$ cat config.mk
export PLATFORM = ihp-sg13g2
export DESIGN_NAME = serial_add64
export DESIGN_NICKNAME = d
export VERILOG_FILES = /design/src/rtl/serial_add64_pkg.sv /design/src/rtl/serial_add64_add_chunk.sv /design/src/rtl/serial_add64.sv
export SDC_FILE = /design/constraint.sdc
export NUM_CORES = 1
export LEC_CHECK = 0
export BUFFER_PORTS_ARGS = -buffer_cell sg13g2_buf_2
export CELL_PAD_IN_SITES_DETAIL_PLACEMENT = 1
export CELL_PAD_IN_SITES_GLOBAL_PLACEMENT = 2
export CORE_UTILIZATION = 41
export CTS_CLUSTER_SIZE = 4
export DETAILED_ROUTE_END_ITERATION = 6
export PLACE_DENSITY_LB_ADDON = 0.1
export SLEW_MARGIN = 15
export SYNTH_ARGS = -nofsm -noshare
export SYNTH_HDL_FRONTEND = slang
export SYNTH_HIERARCHICAL = 1
export SYNTH_SLANG_ARGS = --single-unit
$ cat constraint.sdc
create_clock -name clk -period 4.82 [get_ports clk]
set_clock_uncertainty 0.15 [all_clocks]
set_input_delay 0.241 -clock clk [delete_from_list [all_inputs] [get_ports clk]]
set_output_delay 0.241 -clock clk [all_outputs]
set_load 0.02 [all_outputs]
$ cat src/rtl/serial_add64_pkg.sv
// rtl/serial_add64_pkg.sv - shared width constant and FSM state type for serial_add64
package serial_add64_pkg;

    localparam int DATA_W = 64;

    typedef enum logic [1:0] {
        IDLE = 2'd0,
        RUN  = 2'd1,
        DONE = 2'd2
    } state_t;

endpackage

$ cat src/rtl/serial_add64_add_chunk.sv
// rtl/serial_add64_add_chunk.sv - combinational W-bit adder slice with carry in/out
module add_chunk #(
    parameter int W = 16
) (
    input  logic [W-1:0] a,
    input  logic [W-1:0] b,
    input  logic         cin,
    output logic [W-1:0] s,
    output logic         cout
);

    assign {cout, s} = {1'b0, a} + {1'b0, b} + {{W{1'b0}}, cin};

endmodule

$ cat src/rtl/serial_add64.sv
// rtl/serial_add64.sv - 64-bit adder evaluated one CHUNK_W slice per cycle
// Optional signed-overflow output ovf enabled by SERIAL_ADD64_OVF_EN.
module serial_add64
    import serial_add64_pkg::*;
#(
    parameter int CHUNK_W = 16
) (
    input  logic              clk,
    input  logic              rst_n,
    input  logic              in_valid,
    output logic              in_ready,
    input  logic [DATA_W-1:0] a,
    input  logic [DATA_W-1:0] b,
    input  logic              cin,
    output logic              out_valid,
    input  logic              out_ready,
    output logic [DATA_W-1:0] s,
    output logic              cout
`ifdef SERIAL_ADD64_OVF_EN
    ,
    output logic              ovf
`endif
);

    localparam int BEATS = DATA_W / CHUNK_W;
    localparam int CNT_W = (BEATS > 1) ? $clog2(BEATS) : 1;

    state_t             state;
    logic [DATA_W-1:0]  a_q;
    logic [DATA_W-1:0]  b_q;
    logic               carry_q;
    logic [CNT_W-1:0]   beat;
    logic [CHUNK_W-1:0] sum;
    logic               chunk_cout;
    logic               last;

    // Operands shift right each beat so the adder always sees the low slice.
    add_chunk #(.W(CHUNK_W)) u_add (
        .a    (a_q[CHUNK_W-1:0]),
        .b    (b_q[CHUNK_W-1:0]),
        .cin  (carry_q),
        .s    (sum),
        .cout (chunk_cout)
    );

    assign last = (beat == CNT_W'(BEATS - 1));

    always_ff @(posedge clk or negedge rst_n) begin
        if (!rst_n) begin
            state     <= IDLE;
            in_ready  <= 1'b1;
            out_valid <= 1'b0;
            a_q       <= '0;
            b_q       <= '0;
            carry_q   <= 1'b0;
            beat      <= '0;
            s         <= '0;
            cout      <= 1'b0;
`ifdef SERIAL_ADD64_OVF_EN
            ovf       <= 1'b0;
`endif
        end else begin
            case (state)
                IDLE: begin
                    if (in_valid) begin
                        a_q      <= a;
                        b_q      <= b;
                        carry_q  <= cin;
                        beat     <= '0;
                        in_ready <= 1'b0;
                        state    <= RUN;
                    end
                end
                RUN: begin
                    a_q     <= a_q >> CHUNK_W;
                    b_q     <= b_q >> CHUNK_W;
                    carry_q <= chunk_cout;
                    // Result fills from the top; after BEATS shifts slice 0 sits at bit 0.
                    s       <= {sum, s[DATA_W-1:CHUNK_W]};
                    beat    <= beat + 1'b1;
                    if (last) begin
                        cout      <= chunk_cout;
                        out_valid <= 1'b1;
                        state     <= DONE;
`ifdef SERIAL_ADD64_OVF_EN
                        // a^b^s at the MSB recovers the carry into bit 63.
                        ovf <= a_q[CHUNK_W-1] ^ b_q[CHUNK_W-1] ^ sum[CHUNK_W-1] ^ chunk_cout;
`endif
                    end
                end
                DONE: begin
                    if (out_ready) begin
                        out_valid <= 1'b0;
                        in_ready  <= 1'b1;
                        state     <= IDLE;
                    end
                end
                default: begin
                    state     <= IDLE;
                    in_ready  <= 1'b1;
                    out_valid <= 1'b0;
                end
            endcase
        end
    end

endmodule
==> out/metrics.cfg, run 1 <==
[critical_path]
cpPeakStageDelay_ns = 0.26
startpoint = state[0]
crit_required_ns = 4.92
timing.rr.start = state[0]
path_buf_inv = 5
crit_chain = nand2b_1 > buf_1 > buf_1 > buf_1 > buf_1 > buf_1 > mux2_1
cpMostUsedCell = buf_1
critPathTopFamily = buffers and inverters
crit_type = reg -> reg
crit_fanout = 8
r2r-end = s[45]
regToRegSetupSlack_ns = 2.85
endpoint_kind = flop
worstPathArrival_ns = 2.07
slowest_stage = buf_1
start_kind = flop
path_depth = 7
ff2ff_path_depth = 7

[die]
die_width_um = 243
initial_core_util_pct = 41.9
rows = 54
dieArea_um2 = 59200
chipHeight_um = 243
taps = 0
ios = 200
core_um2 = 42400

[pwr]
internal_power_mw = 5.55
clkPwrFrac_pct = 19.5
vdd_drop_max_uv = 2950
total_power_mw = 7.69
p_comb_share_pct = 31.6
leakagePower_nw = 1270
swShare_pct = 27.8
pwr-share-seq_pct = 48.9
power_density_nw_per_um2 = 333
power.switching_mw = 2.14

[detailed_routing]
routed_wl_mm = 39.5
ant_nets = 0
via_per_inst = 5.68
drtIter0Drc = 483
vias = 7891
drcViolationCount = 0
first_pass_iters = 4
wire_per_inst_um = 28.4

[synth]
synth_comb_area_leader = simple AND/OR/NAND/NOR gates
synth_top_area_share_pct = 55.1
synth_nets = 1086
synth_compound_gate_area_share_pct = 11.9
syn-instance-count = 953
syn_area_per_cell_um2 = 18.7
syn_area_um2 = 17800
synth.largest_area_cell = dfrbpq_1
yosys.area_share.simple_pct = 14.6
synthMuxAreaShare_pct = 6.63
ys_warn_count = 4
synth-xor-area-share_pct = 2.61
synth_seq_cells = 200
synth.distinct_cells = 31
synth_area_leaders = dfrbpq_1, a221oi_1, mux2_1
yosysSeqAreaShare_pct = 55.1

[final_layout]
layout.nets = 1516
drive_above_1_share_pct = 18.4
multi_input_area_um2 = 6360
area_growth_pct = 29.6
fin_cells = 1389
antennaDiodeCount = 0
fillCellCount = 2703
final_common_cell = dfrbpq_1
seq_area_um2 = 9800
mostFrequentLayoutCells = dfrbpq_1, buf_2, dlygate4sd3_1, buf_1
stdcell_area_um2 = 23100

[cts]
clock-sinks = 200
clk_latency_ns = 0.37
clockBufferDepth = 3
cts_tree = done
clkTransAtPathRegs_ns = 0.03
root_buffer = buf_8
cts_buffers = 49
postCtsSetupRepairBufs = 0
h-tree-depth = 5

[job]
maxCapViolCount = 0

[timing]
drv_fanout = 1
worst_slew_pin_slew_ns = 0.277
rsz0062_at_grt = false
fin_hold_ws_ns = 0.0166
max_freq_mhz = 509
setup_tns_ns = 0
maxSlewViolCount = 0
finalCritPeriodShare_pct = 40.8
fin_crit_ns = 1.97
max_slew_margin_pct = 88.9
finalSetupViolations = 0
hold_violations = 0

[min_path]
min_path_type = in -> reg
min_to = b_q[0]
min_from = b[0]
whs_path_depth = 3

[outcome]
violations = fanout limit
outcome = finished, violations left

[grt]
grt_util_all_layers_pct = 8.84
grt_max_degree = 17
grt-ovfl-total = 0
grt_pass1_vias = 8781
antenna_found_initial = 0
grt_pass1_wl_mm = 60.3

[placed_design]
place_area_um2 = 19400
placed_cells = 1202
dpl.hpwl_mm = 30.0
gp_congestion = 0.516
io_buffers = 199

## how the worst max path moves through the flow
| stage | to | slack [ns] |
|---|---|---|
| after floorplan | s[63] | 3.18 |
| after global placement | s[29] | 2.87 |
| after detailed placement | s[46] | 2.85 |
| after CTS | s[45] | 2.86 |
| after global routing | s[14] | 2.70 |
| final | s[45] | 2.85 |
## cell usage after synthesis
master and n:
a21o_1 9, a21oi_1 6, a21oi_2 2, a221oi_1 100, a22oi_1 4, and2_1 1, and3_1 1, and3_2 1
buf_1 26, buf_16 11, buf_2 22, buf_4 4, buf_8 5, dfrbpq_1 200, inv_1 104, mux2_1 65
nand2_1 50, nand2b_1 5, nand3_1 33, nand3b_1 2, nand4_1 2, nor2_1 112, nor2_2 2, nor2b_1 100
nor2b_2 1, nor3_1 1, o21ai_1 47, or2_1 3, or2_2 2, xnor2_1 25, xor2_1 7
## metal layers
| metal | vias up | GRT usage, % | routed length [um] |
|---|---|---|---|
| Metal5 | - | 0 | 0 |
| Metal4 | 0 | 0 | 383 |
| Metal3 | 62 | 14.0 | 17500 |
| Metal2 | 3569 | 22.2 | 21600 |
| Metal1 | 4260 | - | - |
## stage by stage
step	utilization, %	setup WS (ns)
floorplan	-	3.18
global placement	45.7	2.87
detailed placement	45.7	2.85
CTS	54.4	2.86
global route	54.4	2.70
finish	54.4	2.85
## cells by family after synthesis
| kind of cell | Yosys count |
|---|---|
| AO/OA/AOI/OAI | 168 |
| XOR/XNOR | 32 |
| buffers and inverters | 172 |
| flip-flops | 200 |
| multiplexers | 65 |
| AND/OR/NAND/NOR | 316 |
## worst min-delay path: cells and delay by family
family	cells	cell delay, ns
buffers and inverters	1	0.05
and+or+nand+nor	1	0.05
AOI/OAI and AO/OA	1	0.12
## flip-flops by register name (all words and copies together) (netlist names)
| name | flops |
|---|---|
| in_ready | 1 |
| beat | 2 |
| b_q | 64 |
| cout | 1 |
| carry_q | 1 |
| state | 2 |
| a_q | 64 |
| out_valid | 1 |
| s | 64 |
## what timing repair did
item                      in CTS  in global routing
hold endpoints to repair     135                  0
hold buffers                 130                  0
resized for setup              0                  0
## power by group through the flow
stage / Sequential [mW] / Combinational (mW) / Clock (mW)
final: 3.76 / 2.43 / 1.50
after global routing: 3.84 / 2.72 / 1.59
after CTS: 3.78 / 2.46 / 1.52
after detailed placement: 3.80 / 2.39 / 0
after global placement: 3.78 / 2.36 / 0
after floorplan: 3.81 / 1.81 / 0
## cell type report
type	count	share of cell area [%]
inverters	104	2.45
flip-flops and latches	200	42.5
clock inverters	8	0.189
multi-input cells	581	27.6
clock buffers	49	6.52
repair buffers	447	20.7
No activity file was read; power rests on OpenSTA's default activity.
==> run 2, diff against run 1 <==
--- a/config.mk
+++ b/config.mk
@@ -5,10 +5,11 @@
 export SDC_FILE = /design/constraint.sdc
 export NUM_CORES = 1
 export LEC_CHECK = 0
+export ABC_AREA = 1
 export BUFFER_PORTS_ARGS = -buffer_cell sg13g2_buf_2
 export CELL_PAD_IN_SITES_DETAIL_PLACEMENT = 1
 export CELL_PAD_IN_SITES_GLOBAL_PLACEMENT = 2
-export CORE_UTILIZATION = 41
+export CORE_UTILIZATION = 37
 export CTS_CLUSTER_SIZE = 4
 export DETAILED_ROUTE_END_ITERATION = 6
 export PLACE_DENSITY_LB_ADDON = 0.1
==> constraint.sdc (replaced) <==
create_clock -name clk -period 2 [get_ports clk]
set_clock_uncertainty 0.15 [all_clocks]
set_input_delay 0.1 -clock clk [delete_from_list [all_inputs] [get_ports clk]]
set_output_delay 0.1 -clock clk [all_outputs]
set_load 0.02 [all_outputs]
==> out/metrics.cfg, run 2 <==
[outcome]
outcome = finished, violations left
violations = fanout limit

[critical_path]
regToRegSetupSlack_ns = 0.09
endpoint = carry_q
worstPathArrival_ns = 2.02
crit_type = reg -> reg
slowest_stage = dfrbpq_2
startpoint = a_q[0]
cpMostUsedCell = nand2_2
ff2ff_path_depth = 23
crit_required_ns = 2.11
crit_chain = nor2_2 > o21ai_1 > nand2_1 > nand2_2 > nand2_2 > nand2_2 > nand2_2 > nand2_2 > nand3_1 > nand2_2 > nand2_2 > nand2_2 > nand2_2 > nand2_2 > nand2_2 > nand2_2 > nand2_2 > nand3_1 > nand3_1 > nand2_2 > nand2b_1 > nand3_1 > nand2_1
r2r-end = carry_q
crit_fanout = 3
cpPeakStageDelay_ns = 0.19
endpoint_kind = flop
timing.rr.start = a_q[0]
start_kind = flop

[die]
die_width_um = 258
initial_core_util_pct = 37.7
dieArea_um2 = 66600
taps = 0
chipHeight_um = 258
rows = 58
ios = 200
core_um2 = 48800

[cts]
cts_tree = done
clock-sinks = 200
root_buffer = buf_8
cts_buffers = 49
h-tree-depth = 5
clkTransAtPathRegs_ns = 0.03
clockBufferDepth = 3
clk_latency_ns = 0.38

[pwr]
vdd_drop_max_uv = 20100
power_density_nw_per_um2 = 814
swShare_pct = 30.8
pwr-share-seq_pct = 45.7
internal_power_mw = 13.5
leakagePower_nw = 1600
clkPwrFrac_pct = 18.6
p_comb_share_pct = 35.6
power.switching_mw = 5.98

[timing]
hold_violations = 0
rsz0062_at_grt = true
maxSlewViolCount = 0
finalSetupViolations = 0
drv_fanout = 1
finalCritPeriodShare_pct = 95.4
max_freq_mhz = 524
worst_slew_pin_slew_ns = 0.422
max_slew_margin_pct = 83.2
fin_crit_ns = 1.91

[synth]
synth_area_leaders = dfrbpq_1, nand2_1, nand2b_1
yosysMostFrequentCell = nand2_1
syn_area_per_cell_um2 = 16.1
synth_nets = 1276
ys.flop_type = dfrbpq_1
synth.distinct_cells = 24
synth_seq_cells = 200
synth.largest_area_cell = dfrbpq_1
syn_area_um2 = 18400
synth_top_area_share_pct = 53.2
yosysSeqAreaShare_pct = 53.2
ys_warn_count = 4
netlist_top_cells_count = nand2_1, dfrbpq_1, nand2b_1
syn-instance-count = 1143

[detailed_routing]
drtIter0Drc = 333
via_per_inst = 5.38
vias = 8710
wire_per_inst_um = 26.0
routed_wl_mm = 42.1
drcViolationCount = 0
ant_nets = 0
first_pass_iters = 4

[grt]
antenna_found_initial = 0
grt_max_degree = 17
grt_pass1_wl_mm = 63.7
grt_util_all_layers_pct = 8.28
grt-ovfl-total = 0
grt_pass1_vias = 9466

[final_layout]
final_common_cell = nand2_1
mostFrequentLayoutCells = nand2_1, buf_2, dfrbpq_1, nand2b_1, buf_1
antennaDiodeCount = 0
top_regs = a_q: 64 flops, b_q: 64 flops, s: 64 flops
area_growth_pct = 29.7
layout.nets = 1746
drive_above_1_share_pct = 19.1
fin_cells = 1619
fillCellCount = 3312
fin_util_pct = 48.9

[placed_design]
gp_congestion = 0.513
placed_cells = 1418
dpl.hpwl_mm = 31.6
io_buffers = 199

[min_path]
min_path_type = in -> reg

[job]
maxCapViolCount = 0

run 2: changes by cell type in the layout (fill, tap and decap cells not counted), sizes merged, moves of 20 or more:
cell	delta
mux2	-59
nor2	-101
a221oi	-100
inv	-20
nand2b	+192
nand3	+72
buf	+33
nand2	+287
o21ai	+49
nor2b	-98
run 2: worst max-delay path, delay by kind of cell (launching register included):
kind	cells	cell delay (ns)
AND/OR/NAND/NOR	22	1.32
flip-flops	1	0.19
AO/OA/AOI/OAI	1	0.13
run 2: kinds of logic (layout without fill, tap and decap cells):
logic type,Yosys count,in the layout,share of synthesized area (%)
buffers and inverters,149,625,9.23
XOR/XNOR,20,20,1.58
AND/OR/NAND/NOR,661,661,30.1
flip-flops,200,200,53.2
multiplexers,6,6,0.591
AO/OA/AOI/OAI,107,107,5.30
run 2: power by group through the flow:
stage                     Clock (mW)  Combinational, mW  Sequential, mW
after global placement             0               6.63            8.92
final                           3.62               6.93            8.89
after CTS                       3.69               6.95            8.91
after floorplan                    0               5.24            9.04
after detailed placement           0               6.75            8.95
after global routing            3.86               7.90            9.05
run 2: routing by layer:
metal | track usage (%) | share of wire, % | wire (um)
Metal5 | 0 | 0.0047 | 2
Metal4 | 0.317 | 2.4 | 1010
Metal3 | 13.2 | 44 | 18700
Metal2 | 20.3 | 53 | 22400
run 2: cell type report:
class	instances	area (um2)	share of cell area, %
sequential	200	9800	41.0
multi-input combinational	794	6920	29.0
timing repair buffer	484	5140	21.5
clock buffer	49	1500	6.30
inverter	84	479	2.01
clock inverter	8	43.5	0.182
run 2: per-stage QoR:
step	setup WS [ns]	power [mW]	instance area (um2)	hold WS (ns)	setup TNS, ns
floorplan	0.297	14.3	18400	0.0470	0
global placement	0.0882	15.6	20100	0.125	0
detailed placement	0.0679	15.7	20100	0.127	0
CTS	0.0437	19.6	23800	0.0957	0
global route	-0.0396	20.8	23900	0.0935	-0.0697
finish	0.0919	19.4	23900	0.122	0
run 2: how the worst min path moves through the flow:
stage	startpoint	endpoint	cells after the start
6_report	a[56]	a_q[56]	4
4_1_cts	b[56]	b_q[56]	4
3_5_place_dp	b[58]	b_q[58]	3
5_1_grt	a[56]	a_q[56]	4
3_3_place_gp	b[58]	b_q[58]	3
2_1_floorplan	rst_n	a_q[0]	0
run 2: what timing repair did:
item,4_1_cts,5_1_grt
setup endpoints to repair,0,2
hold buffers,134,0
setup buffers,0,10
hold endpoints to repair,135,0
gates resized for setup,0,3
==> run 3, diff against run 2 <==
--- a/config.mk
+++ b/config.mk
@@ -13,6 +13,7 @@
 export CTS_CLUSTER_SIZE = 4
 export DETAILED_ROUTE_END_ITERATION = 6
 export PLACE_DENSITY_LB_ADDON = 0.1
+export REMOVE_ABC_BUFFERS = 1
 export SLEW_MARGIN = 15
 export SYNTH_ARGS = -nofsm -noshare
 export SYNTH_HDL_FRONTEND = slang
==> out/metrics.cfg, run 3 (same netlist as run 2, synthesis figures left out) <==
[outcome]
outcome = finished, violations left
violations = fanout limit

[pwr]
internal_power_mw = 13.7
power_density_nw_per_um2 = 817
vdd_drop_max_uv = 61000
pwr-share-seq_pct = 44.8
swShare_pct = 30.7
clkPwrFrac_pct = 18.6
leakagePower_nw = 1570
power.switching_mw = 6.06
total_power_mw = 19.7
p_comb_share_pct = 36.6

[timing]
fin_hold_ws_ns = 0.118
maxSlewViolCount = 0
finalCritPeriodShare_pct = 96.3
fin_crit_ns = 1.93
hold_violations = 0
max_freq_mhz = 519
finalSetupViolations = 0
drv_fanout = 1
max_slew_margin_pct = 86.5
rsz0062_at_grt = true
fin_ws_ns = 0.0737
worst_slew_pin_slew_ns = 0.338

[final_layout]
final_common_cell = nand2_1
mostFrequentLayoutCells = nand2_1, buf_2, dfrbpq_1, nand2b_1, buf_1
drive_above_1_share_pct = 20.0
layout.nets = 1769
antennaDiodeCount = 0
top_regs = a_q: 64 flops, b_q: 64 flops, s: 64 flops
fin_util_pct = 49.5
area_growth_pct = 31.2

[cts]
clockBufferDepth = 3
clkTransAtPathRegs_ns = 0.03
root_buffer = buf_8
clk_latency_ns = 0.38
cts_tree = done
h-tree-depth = 5
cts_buffers = 49
clock-sinks = 200

[detailed_routing]
vias = 8584
drcViolationCount = 0
wire_per_inst_um = 25.5
drtIter0Drc = 267
ant_nets = 0
via_per_inst = 5.23
first_pass_iters = 4
routed_wl_mm = 41.9

[die]
initial_core_util_pct = 37.7
taps = 0
core_um2 = 48800
die_width_um = 258
dieArea_um2 = 66600
rows = 58
chipHeight_um = 258
ios = 200

[critical_path]
start_kind = flop
crit_required_ns = 2.11
r2r-end = s[57]
crit_chain = nor2_2 > o21ai_1 > nand2_1 > nand2_2 > nand2_2 > nand2_2 > nand2_2 > nand2_2 > nand3_1 > nand2_2 > buf_1 > buf_1 > buf_1 > buf_1 > inv_1 > a21oi_1 > nand2_1 > nand3_1 > o21ai_1 > xor2_1 > nand2_1 > o21ai_1
crit_type = reg -> reg
cpPeakStageDelay_ns = 0.19
critPathTopFamily = simple AND/OR/NAND/NOR gates
ff2ff_path_depth = 22
cpMostUsedCell = nand2_2
worstPathArrival_ns = 2.03
slowest_stage = dfrbpq_2
regToRegSetupSlack_ns = 0.07
path_buf_inv = 5
timing.rr.start = b_q[0]
endpoint_kind = flop
crit_fanout = 3

[grt]
grt_pass1_vias = 9727
grt_max_degree = 17
grt_util_all_layers_pct = 8.34
grt_pass1_wl_mm = 65.2
grt-ovfl-total = 0
antenna_found_initial = 0

[job]
maxCapViolCount = 0

[min_path]
min_to = a_q[63]
whs_path_depth = 4
min_from = a[63]
min_path_type = in -> reg

[placed_design]
io_buffers = 199
post-place-ws_ns = 0.000556
dpl.hpwl_mm = 30.7
gp_congestion = 0.509

## run 3: cell types whose count changed in the layout (fill, tap and decap cells not counted), moves of 2 or more
cell,change
buf_2,+11
buf_8,+3
buf_1,+6
dfrbpq_1,-3
dlygate4sd3_1,+2
dfrbpq_2,+3
## run 3: how the worst max path moves through the flow
stage          startpoint      end  slack, ns  depth (start not counted)
2_1_floorplan    state[0]     cout      -0.52                          5
3_3_place_gp       a_q[0]  carry_q       0.03                         23
3_5_place_dp       a_q[0]  carry_q     0.0006                         23
4_1_cts            a_q[0]  carry_q      0.001                         23
5_1_grt            b_q[0]  carry_q      -0.11                         23
6_report           b_q[0]    s[57]       0.07                         22
## run 3: per-stage QoR
step                std cells  setup TNS, ns  instance area, um2
finish                   1642              0               24200
global route             1642         -0.359               24200
CTS                      1634              0               24100
detailed placement       1424              0               20200
global placement         1423              0               20200
floorplan                1078         -63.77               17200
## run 3: what timing repair did
item / in CTS / in global routing
setup buffers: 17 / 10
hold buffers: 136 / 0
endpoints found under the setup margin: 1 / 5
pin swaps: 4 / 7
hold endpoints to repair: 137 / 0
resized for setup: 3 / 10
## run 3: layout make-up
| class | count | area, um2 |
|---|---|---|
| fill | 3344 | 24700 |
| sequential | 200 | 9810 |
| clock inverter | 8 | 43.5 |
| timing repair buffer | 507 | 5400 |
| clock buffer | 49 | 1500 |
| inverter | 84 | 479 |
| multi-input combinational | 794 | 6930 |
## run 3: tightest hold or removal path, stage by stage
cell           delay, ns
dlygate4sd3_1       0.36
buf_2               0.07
inv_1               0.03
o21ai_1             0.05
## run 3: routing by layer
metal   global-route usage, %  wire, um  vias up
Metal4                      0       236        0
Metal3                   13.6     18400       33
Metal2                   20.5     23200     3804
Metal5                      0         0        -
Metal1                      -         -     4747
## run 3: power by group through the flow
| stage | Clock [mW] | Sequential [mW] | Combinational, mW |
|---|---|---|---|
| 2_1_floorplan | 0 | 9.04 | 4.41 |
| 3_3_place_gp | 0 | 8.84 | 6.75 |
| 3_5_place_dp | 0 | 8.88 | 6.86 |
| 4_1_cts | 3.73 | 8.85 | 7.23 |
| 5_1_grt | 3.90 | 9.00 | 8.23 |
| 6_report | 3.66 | 8.84 | 7.23 |
